$ cat src/rtl/display_scheduler.sv
// Time-shares a 32-bit hex display word between four requesters using round-robin
// arbitration with a programmable dwell time, plus freeze (hold) and manual-select modes.
module display_scheduler #(
  parameter int unsigned DWELL_CYCLES = 50000000,
  parameter int unsigned CNT_W        = 26
) (
  input  logic        clk,
  input  logic        reset,
  input  logic [31:0] src0,
  input  logic [31:0] src1,
  input  logic [31:0] src2,
  input  logic [31:0] src3,
  input  logic [3:0]  req,
  input  logic        hold,
  input  logic        manual,
  input  logic [1:0]  sel,
  output logic [31:0] register,
  output logic [3:0]  grant,
  output logic [1:0]  active_src,
  output logic        rotate
);

  localparam logic [CNT_W-1:0] DWELL_LOAD = CNT_W'(DWELL_CYCLES - 1);

  typedef enum logic [1:0] {
    ST_IDLE,
    ST_SHOW,
    ST_MANUAL
  } state_e;

  state_e      state_q, state_d;
  logic [3:0]  grant_q, grant_d;
  logic [1:0]  active_q, active_d;
  logic [1:0]  ptr_q, ptr_d;
  logic [CNT_W-1:0] cnt_q, cnt_d;
  logic        rotate_q, rotate_d;
  logic [31:0] register_q, register_d;
  logic [31:0] src_sel;
  logic [2:0]  pick_any;
  logic [2:0]  pick_other;

  // Returns {found, index} of the first set bit searching upward from p+1 (mod 4).
  function automatic logic [2:0] rr_pick(input logic [3:0] r, input logic [1:0] p);
    logic [2:0] res;
    logic [1:0] idx;
    res = 3'b000;
    for (int i = 4; i >= 1; i--) begin
      idx = p + 2'(i);
      if (r[idx]) res = {1'b1, idx};
    end
    return res;
  endfunction

  always_comb begin
    case (active_q)
      2'd0:    src_sel = src0;
      2'd1:    src_sel = src1;
      2'd2:    src_sel = src2;
      default: src_sel = src3;
    endcase
  end

  // Next-state, grant and dwell-counter logic.
  always_comb begin
    state_d    = state_q;
    grant_d    = grant_q;
    active_d   = active_q;
    ptr_d      = ptr_q;
    cnt_d      = cnt_q;
    pick_any   = rr_pick(req, ptr_q);
    pick_other = rr_pick(req & ~grant_q, ptr_q);

    if (manual) begin
      state_d  = ST_MANUAL;
      grant_d  = 4'b0001 << sel;
      active_d = sel;
      ptr_d    = sel;
      cnt_d    = '0;
    end else begin
      case (state_q)
        ST_IDLE: begin
          if (pick_any[2]) begin
            state_d  = ST_SHOW;
            grant_d  = 4'b0001 << pick_any[1:0];
            active_d = pick_any[1:0];
            ptr_d    = pick_any[1:0];
            cnt_d    = DWELL_LOAD;
          end
        end
        ST_SHOW: begin
          if (!req[active_q]) begin
            // Granted requester withdrew: re-arbitrate even while held.
            if (pick_any[2]) begin
              grant_d  = 4'b0001 << pick_any[1:0];
              active_d = pick_any[1:0];
              ptr_d    = pick_any[1:0];
              cnt_d    = DWELL_LOAD;
            end else begin
              state_d  = ST_IDLE;
              grant_d  = 4'b0000;
              active_d = 2'd0;
              cnt_d    = '0;
            end
          end else if (!hold) begin
            if (cnt_q == '0) begin
              if (pick_other[2]) begin
                grant_d  = 4'b0001 << pick_other[1:0];
                active_d = pick_other[1:0];
                ptr_d    = pick_other[1:0];
              end
              cnt_d = DWELL_LOAD;
            end else begin
              cnt_d = cnt_q - CNT_W'(1);
            end
          end
        end
        default: begin
          state_d  = ST_IDLE;
          grant_d  = 4'b0000;
          active_d = 2'd0;
          ptr_d    = active_q;
          cnt_d    = '0;
        end
      endcase
    end

    rotate_d   = (grant_d != grant_q);
    // Blank on the same edge the grant drops; otherwise show last cycle's granted data.
    register_d = ((grant_q != 4'b0000) && (grant_d != 4'b0000)) ? src_sel : 32'h0;
  end

  always_ff @(posedge clk) begin
    if (reset) begin
      state_q    <= ST_IDLE;
      grant_q    <= 4'b0000;
      active_q   <= 2'd0;
      ptr_q      <= 2'd3;
      cnt_q      <= '0;
      rotate_q   <= 1'b0;
      register_q <= 32'h0;
    end else begin
      state_q    <= state_d;
      grant_q    <= grant_d;
      active_q   <= active_d;
      ptr_q      <= ptr_d;
      cnt_q      <= cnt_d;
      rotate_q   <= rotate_d;
      register_q <= register_d;
    end
  end

  assign register   = register_q;
  assign grant      = grant_q;
  assign active_src = active_q;
  assign rotate     = rotate_q;

endmodule

$ cat config.mk
export PLATFORM = ihp-sg13g2
export DESIGN_NAME = display_scheduler
export DESIGN_NICKNAME = d
export VERILOG_FILES = /design/src/rtl/display_scheduler.sv
export SDC_FILE = /design/constraint.sdc
export NUM_CORES = 1
export LEC_CHECK = 0
export ABC_CLOCK_PERIOD_IN_PS = 3690
export BUFFER_PORTS_ARGS = -buffer_cell sg13g2_buf_2
export CORE_UTILIZATION = 55
export CTS_BUF_LIST = sg13g2_buf_4
export CTS_CLUSTER_DIAMETER = 80
export DETAILED_ROUTE_END_ITERATION = 10
export GPL_TIMING_DRIVEN = 0
export HOLD_SLACK_MARGIN = 0.12
export PLACE_DENSITY = 0.85
export SLEW_MARGIN = 20
export SYNTH_ARGS = -nofsm -noshare
export SYNTH_HDL_FRONTEND = slang
export SYNTH_SLANG_ARGS = --single-unit
$ cat constraint.sdc
create_clock -name clk -period 3.69 [get_ports clk]
set_clock_uncertainty 0.15 [all_clocks]
set_input_delay 0.1845 -clock clk [delete_from_list [all_inputs] [get_ports clk]]
set_output_delay 0.1845 -clock clk [all_outputs]
set_load 0.1 [all_outputs]
==> flow_summary_export.csv, run 1 <==
group,metric,value,unit
power,total_power,2.146,mW
worst_setup_path,r2r-end,"register[13]$_SDFF_PP0_",
run,drv_cap,0,
timing,drv_fanout,1,
clock_tree,htree_levels,4,
routing,wl_metal2,13570,um
worst_setup_path,regToRegSetupSlack,1.02,ns
routing,drtIter0Drc,512,
worst_setup_path,ff2ff_path_depth,13,
clock_tree,clkSinkCount,69,
worst_setup_path,endpoint,"register[13]$_SDFF_PP0_",
worst_setup_path,crit_fanout,8,
power,switchingPower,609.7,uW
timing,rsz0062_at_grt,"no",
timing,final.setup.tns,0,ns
routing,metal4_length,2066,um
grt,antenna_found_initial,0,
worst_setup_path,cp_data_required_time,3.71,ns
worst_setup_path,reg2reg_from,"cnt_q[13]$_SDFFE_PP0P_",
floorplan,die-area,26520,um2
run_status,status,"complete, but fails checks",
synthesis,synth_area,8989,um2
synthesis,ys_seq_elements,69,
timing,max_freq,375.1,MHz
worst_setup_path,worst-path-stages,13,
worst_setup_path,max_stage_delay,0.40,ns
routing,drtAntennaViolNets,0,
final_layout,design_area,12220,um2
worst_setup_path,endpoint_kind,"flip-flop",
grt,grt_pass1_wl,38390,um
clock_tree,post_cts_resized,0,
routing,drc_errors,0,
power,vdd_drop_max,4535,uV
place,io_buffers,170,
clock_tree,clkSlewWorstSetupHoldPaths,0.05,ns
worst_setup_path,cp_top_family,"buffers and inverters",
grt,grt_overflow,0,
floorplan,fp.dieW,162.8,um
synthesis,avgSynthCellArea,16.61,um2
final_layout,seq_area,3380,um2
worst_setup_path,path_cells,"nor4_2 > and4_1 > buf_8 > nand4_1 > buf_4 > a21o_1 > and2_2 > a21o_1 > nor2_2 > buf_8 > buf_1 > o21ai_1 > dlygate4sd3_1",
synthesis,synth_cell_types,41,
final_layout,multi_input_area,4875,um2
worst_setup_path,critPathArrivalTime,2.68,ns
final_layout,nNetsFinal,1010,
timing,setup_viol,0,
power,switching_share,28.40,%
timing,slew_viol_final,0,
place,dp_hpwl,19930,um
worst_setup_path,cp_slowest_cell,"dlygate4sd3_1",
timing,tightestPinTransition,0.4416,ns
floorplan,start_util,56.65,%
clock_tree,ctsLongestPathBuffers,2,
routing,firstDrtPassIters,5,
floorplan,row_count,33,
clock_tree,clk_latency,0.29,ns
floorplan,fp.dieH,162.8,um
routing,avgRoutedWirePerCell,29.40,um
synthesis,synth_ff_type,"dfrbpq_1",
run_status,violations,"max-fanout violations",
worst_setup_path,critPathLaunchType,"flip-flop",
place,gp_congestion,0.5550,
grt,track_usage,12.95,%
grt,grt_max_degree,17,
clock_tree,cts_root_buf,"buf_4",
final_layout,area_growth,35.97,%
timing,finalCriticalPeriod,2.666,ns
final_layout,drive_above_1_share,26.56,%
power,p_clk_share,17.1,%
floorplan,tap_cells,0,
timing,setup_ws,1.024,ns
timing,slew_headroom,82.39,%
synthesis,ys_warn_count,1,
worst_setup_path,crit_start,"cnt_q[13]$_SDFFE_PP0P_",
worst_setup_path,cp_num_buf_inv,5,
final_layout,antenna_cells,0,
place,pre_cts_slack,1.361,ns
clock_tree,cts_tree,"built",
floorplan,core,15870,um2
routing,routed_wl,25900,um
clock_tree,cts_buffers,17,
floorplan,ios,177,
power,power_leakage,322.7,nW
worst_setup_path,crit_type,"flip-flop to flip-flop",
routing,dr_total_vias,5631,
grt,grt_pass1_vias,5313,
synthesis,syn_inst,541,
routing,vias_per_cell,6.392,
routing,dr_wl_metal3,10260,um
timing,hold_viol_final,0,
place,placed_area,11280,um2
power,seq_power_share,51.4,%
worst_hold_path,hold_class,"input pin to flip-flop",
power,p_int,1.536,mW
power,power-per-cell-area,175.6,nW/um2
synthesis,ys_seq_area_share,37.61,%
final_layout,fillers,654,
timing,post-route-period-util,72.25,%
power,comb_power_share,31.6,%
==> worst reg2reg max path, stage by stage, from the launching register on <==
cell and delay (ns):
dfrbpq_1 0.23, nor4_2 0.22, and4_1 0.23, buf_8 0.09, nand4_1 0.10, buf_4 0.12, a21o_1 0.14, and2_2 0.12
a21o_1 0.14, nor2_2 0.18, buf_8 0.13, buf_1 0.19, o21ai_1 0.11, dlygate4sd3_1 0.40
==> power groups by stage <==
stage          combinational [mW]  clock [mW]  sequential [mW]
2_1_floorplan               0.303           0             1.26
3_3_place_gp                0.589           0             1.11
3_5_place_dp                0.619           0             1.11
4_1_cts                     0.652       0.372             1.10
5_1_grt                     0.716       0.409             1.10
6_report                    0.678       0.366             1.10
==> placed cells by master, fill, tap and decap left out, drive strengths merged <==
| cell | n |
|---|---|
| dlygate4sd3 | 39 |
| a22oi | 17 |
| xnor2 | 5 |
| mux2 | 1 |
| a21oi | 23 |
| or2 | 2 |
| nor2 | 39 |
| inv | 25 |
| and2 | 12 |
| or3 | 3 |
| tiehi | 69 |
| and3 | 5 |
| buf | 271 |
| nand2b | 13 |
| xor2 | 2 |
| mux4 | 33 |
| dlygate4sd2 | 3 |
| nand3 | 44 |
| o21ai | 75 |
| a221oi | 8 |
| nor2b | 16 |
| nor3 | 15 |
| dfrbpq | 69 |
| or4 | 3 |
| nand2 | 52 |
| nand4 | 8 |
| and4 | 6 |
| a21o | 14 |
| nor4 | 9 |
==> Yosys cell counts (8+ instances only) <==
library cell / count / share of area (%)
o21ai_1: 75 / 7.6
dfrbpq_1: 69 / 38
nand2_1: 52 / 4.2
nand3_1: 44 / 4.4
nor2_1: 37 / 3.0
mux4_1: 33 / 14
buf_1: 23 / 1.9
a21oi_1: 22 / 2.2
a22oi_1: 17 / 2.1
nor2b_1: 15 / 1.5
inv_1: 14 / 0.85
nor3_1: 14 / 1.4
a21o_1: 13 / 1.8
buf_8: 11 / 2.9
and2_1: 10 / 1.0
nand2b_1: 10 / 1.0
a221oi_1: 8 / 1.3
buf_4: 8 / 1.3
nand4_1: 8 / 0.97
==> state kept, by name, indices dropped and copies added (netlist names) <==
| signal | count |
|---|---|
| cnt_q | 26 |
| ptr_q | 2 |
| active_src | 2 |
| rotate | 1 |
| grant | 4 |
| register | 32 |
| state_q | 2 |
==> metal layers <==
| metal | share of wire, % | global-route usage (%) |
|---|---|---|
| Metal2 | 52 | 35.21 |
| Metal3 | 40 | 17.78 |
| Metal4 | 8.0 | 0.9334 |
| Metal5 | 0.0039 | 0 |
==> kinds of logic after synthesis <==
| kind of cell | after synthesis | share of synthesized area, % |
|---|---|---|
| AND/OR/NAND/NOR | 227 | 23.60 |
| AO/OA/AOI/OAI | 137 | 15.29 |
| flip-flops | 69 | 37.61 |
| buffers and inverters | 66 | 8.075 |
| multiplexers | 34 | 14.21 |
| XOR/XNOR | 7 | 1.130 |
| other | 1 | 0.08075 |
==> layout make-up <==
cell class	count	share of cell area, %
tie cells	69	4.097
plain buffers	52	5.315
multi-input cells	405	39.89
clock buffers	17	2.019
flip-flops and latches	69	27.66
clock inverters	11	0.4899
repair buffers	244	19.91
inverters	14	0.6235
==> per-stage QoR <==
| stage | hold slack (ns) | std cells | util, % |
|---|---|---|---|
| finish | 0.1460 | 881 | 77.03 |
| CTS | 0.1202 | 873 | 76.20 |
| global placement | 0.1577 | 779 | 69.48 |
| floorplan | 0.1397 | 609 | - |
| detailed placement | 0.1603 | 814 | 71.08 |
| global route | 0.1152 | 881 | 77.03 |
==> what timing repair did <==
item / 4_1_cts / 5_1_grt
hold buffers: 31 / 8
hold endpoints to repair: 21 / 4
endpoints found under the setup margin: 0 / 0
setup buffers: 0 / 0
==> how the worst min path moves through the flow <==
stage | start | end | slack [ns] | cells after the start
global route | src2[26] | register[26]$_SDFF_PP0_ | 0.12 | 4
finish | src0[7] | register[7]$_SDFF_PP0_ | 0.15 | 4
CTS | src1[17] | register[17]$_SDFF_PP0_ | 0.12 | 4
global placement | cnt_q[17]$_SDFFE_PP0P_ | cnt_q[17]$_SDFFE_PP0P_ | 0.16 | 2
detailed placement | cnt_q[17]$_SDFFE_PP0P_ | cnt_q[17]$_SDFFE_PP0P_ | 0.16 | 2
floorplan | cnt_q[17]$_SDFFE_PP0P_ | cnt_q[17]$_SDFFE_PP0P_ | 0.14 | 2
Note: power is estimated with default switching activity, not from simulation.
==> run 2: changes to the inputs <==
ABC_CLOCK_PERIOD_IN_PS = 2720   (was 3690)
CORE_UTILIZATION = 54   (was 55)
PLACE_DENSITY = 0.84   (was 0.85)
clock period = 2.72 ns   (was 3.69 ns; I/O delays follow)
==> run 2 against run 1 <==
- the run still ends with max-fanout violations unresolved
- sequential power is 36% higher
- via count is 5.5% higher
- cell count is 3.9% higher
- count of clock-buffer cells in the layout stayed put
- non-clock buffer count is 34 higher
- sequential cell count stayed put
- wire length is 7.0% higher
- worst setup slack worse by 0.89 ns
- clock power is 37% higher
- utilization is 2.6 points higher
- critical path depth is 1 lower
- die area is 1.4% higher
- critical endpoint is now register[11]$_SDFF_PP0_
- largest power group unchanged
==> flow_summary_export.csv, run 2 (synthesis gave the netlist of run 1 again) <==
group,metric,value,unit
floorplan,core,16050,um2
floorplan,ios,177,
routing,drc_errors,0,
clock_tree,cts_buffers,17,
routing,drtIter0Drc,643,
worst_setup_path,cp_data_required_time,2.74,ns
final_layout,drive_above_1_share,25.79,%
power,power-per-cell-area,233.4,nW/um2
worst_hold_path,hold_class,"input pin to flip-flop",
final_layout,antenna_cells,0,
worst_setup_path,cp_slowest_cell,"dlygate4sd3_1",
timing,slew_headroom,82.87,%
grt,grt_pass1_vias,5714,
place,dp_hpwl,19520,um
timing,max_freq,387.1,MHz
floorplan,fp.dieH,164.0,um
grt,grt_overflow,0,
routing,metal4_length,2414,um
timing,drv_fanout,1,
run,drv_cap,0,
final_layout,area_growth,42.09,%
worst_setup_path,regToRegSetupSlack,0.20,ns
final_layout,largest_register_ffs,32,
worst_setup_path,r2r-end,"register[11]$_SDFF_PP0_",
grt,antenna_found_initial,0,
clock_tree,cts_root_buf,"buf_4",
timing,finalCriticalPeriod,2.583,ns
routing,avgRoutedWirePerCell,30.29,um
power,power_leakage,316.8,nW
floorplan,tap_cells,0,
floorplan,start_util,56.02,%
place,gp_congestion,0.4852,
worst_hold_path,min_from,"src0[21]",
grt,grt_max_degree,17,
final_layout,layout_common_cells,"179 x buf_2, 75 x o21ai_1, 72 x dlygate4sd3_1",
grt,track_usage,13.85,%
clock_tree,clkSlewWorstSetupHoldPaths,0.04,ns
timing,tightestPinTransition,0.4294,ns
floorplan,row_count,33,
timing,setup_viol,0,
floorplan,die-area,26900,um2
final_layout,fillers,618,
routing,firstDrtPassIters,5,
worst_setup_path,ff2ff_path_depth,14,
final_layout,nNetsFinal,1044,
clock_tree,htree_levels,4,
clock_tree,clkSinkCount,69,
clock_tree,clk_latency,0.28,ns
clock_tree,cts_tree,"built",
worst_setup_path,cp_num_buf_inv,8,
timing,slew_viol_final,0,
worst_setup_path,endpoint_kind,"flip-flop",
worst_setup_path,cp_top_family,"buffers and inverters",
worst_setup_path,reg2reg_from,"active_src[0]$_SDFFE_PP0P_",
worst_setup_path,path_cells,"dlygate4sd3_1 > buf_1 > inv_1 > buf_8 > buf_1 > nor2_1 > nor3_1 > dlygate4sd2_1 > buf_1 > nand2_1 > o21ai_1 > dlygate4sd3_1",
worst_hold_path,hold_path_depth,4,
worst_hold_path,whs_endpoint,"register[21]$_SDFF_PP0_",
worst_setup_path,crit_fanout,8,
run_status,violations,"max-fanout violations",
final_layout,final_common_cell,"buf_2",
worst_setup_path,max_stage_delay,0.39,ns
timing,post-route-period-util,94.98,%
timing,hold_viol_final,0,
floorplan,fp.dieW,164.0,um
worst_setup_path,crit_type,"input pin to flip-flop",
timing,final.setup.tns,0,ns
clock_tree,ctsLongestPathBuffers,2,
worst_setup_path,critPathLaunchType,"input pin",
routing,vias_per_cell,6.490,
run_status,status,"complete, but fails checks",
power,vdd_drop_max,6463,uV
grt,grt_pass1_wl,41890,um
worst_setup_path,critPathArrivalTime,2.60,ns
routing,dr_wl_metal3,10930,um
place,io_buffers,170,
routing,wl_metal2,14370,um
timing,rsz0062_at_grt,"no",
routing,routed_wl,27720,um
worst_setup_path,crit_top_cell,"buf_1",
timing,holdWs,0.1566,ns
routing,dr_total_vias,5938,
routing,drtAntennaViolNets,0,
-- run 2: changes by cell type in the layout (fill, tap and decap cells not counted), sizes merged --
cell	before	now
dlygate4sd3	39	72
buf	271	272
-- run 2: power breakdown --
part | total, mW | switching, mW | internal [mW]
combinational | 0.981 | 0.559 | 0.422
sequential | 1.50 | 0.0258 | 1.47
clock | 0.503 | 0.263 | 0.240
-- run 2: worst max path at each step --
stage	startpoint	to	cells after the start
3_3_place_gp	cnt_q[13]$_SDFFE_PP0P_	register[28]$_SDFF_PP0_	11
4_1_cts	grant[1]$_SDFF_PP0_	register[11]$_SDFF_PP0_	14
5_1_grt	grant[1]$_SDFF_PP0_	register[11]$_SDFF_PP0_	14
6_report	manual	register[11]$_SDFF_PP0_	12
2_1_floorplan	active_src[0]$_SDFFE_PP0P_	cnt_q[11]$_SDFFE_PP0P_	11
3_5_place_dp	req[3]	cnt_q[23]$_SDFFE_PP0P_	14
-- run 2: worst reg2reg max path, delay by kind of cell (launching register included) --
kind / cells / stage delay (ns)
muxes: 1 / 0.22
and+or+nand+nor: 5 / 0.80
buffers and inverters: 6 / 0.87
AOI/OAI and AO/OA: 2 / 0.18
DFF: 1 / 0.20
-- run 2: timing repair --
item,CTS,global route
setup buffers,0,1
hold endpoints to repair,44,0
resized for setup,0,2
hold buffers,72,0
setup endpoints to repair,0,1
-- run 2: routing by layer --
metal | up-vias | GRT usage (%) | part of all wire [%]
Metal3 | 402 | 18.79 | 39
Metal1 | 2733 | - | -
Metal2 | 2801 | 37.77 | 52
Metal4 | 2 | 1.106 | 8.7
Metal5 | - | 0 | 0.014
-- run 2: cell type report --
class                      count  area, um2  share of cell area, %
buffer                        52      649.6                  5.086
sequential                    69       3380                  26.47
inverter                      14      76.20                 0.5967
multi-input combinational    405       4875                  38.17
tie                           69      500.8                  3.921
timing repair buffer         278       2983                  23.36
clock buffer                  17      246.8                  1.932
clock inverter                11      59.88                 0.4688
-- run 2: stage by stage --
stage                     power, mW  instance area, um2  utilization, %  std cells  worst slack (ns)
after detailed placement      2.345               11280           70.28        814            0.4369
after global routing          3.086               12770           79.59        915           0.02966
after CTS                     2.938               12760           79.52        914            0.1506
final                         2.981               12770           79.59        915            0.1366
after floorplan               2.120                9482               -        609            0.6113
after global placement        2.303               11020           68.70        779            0.6860
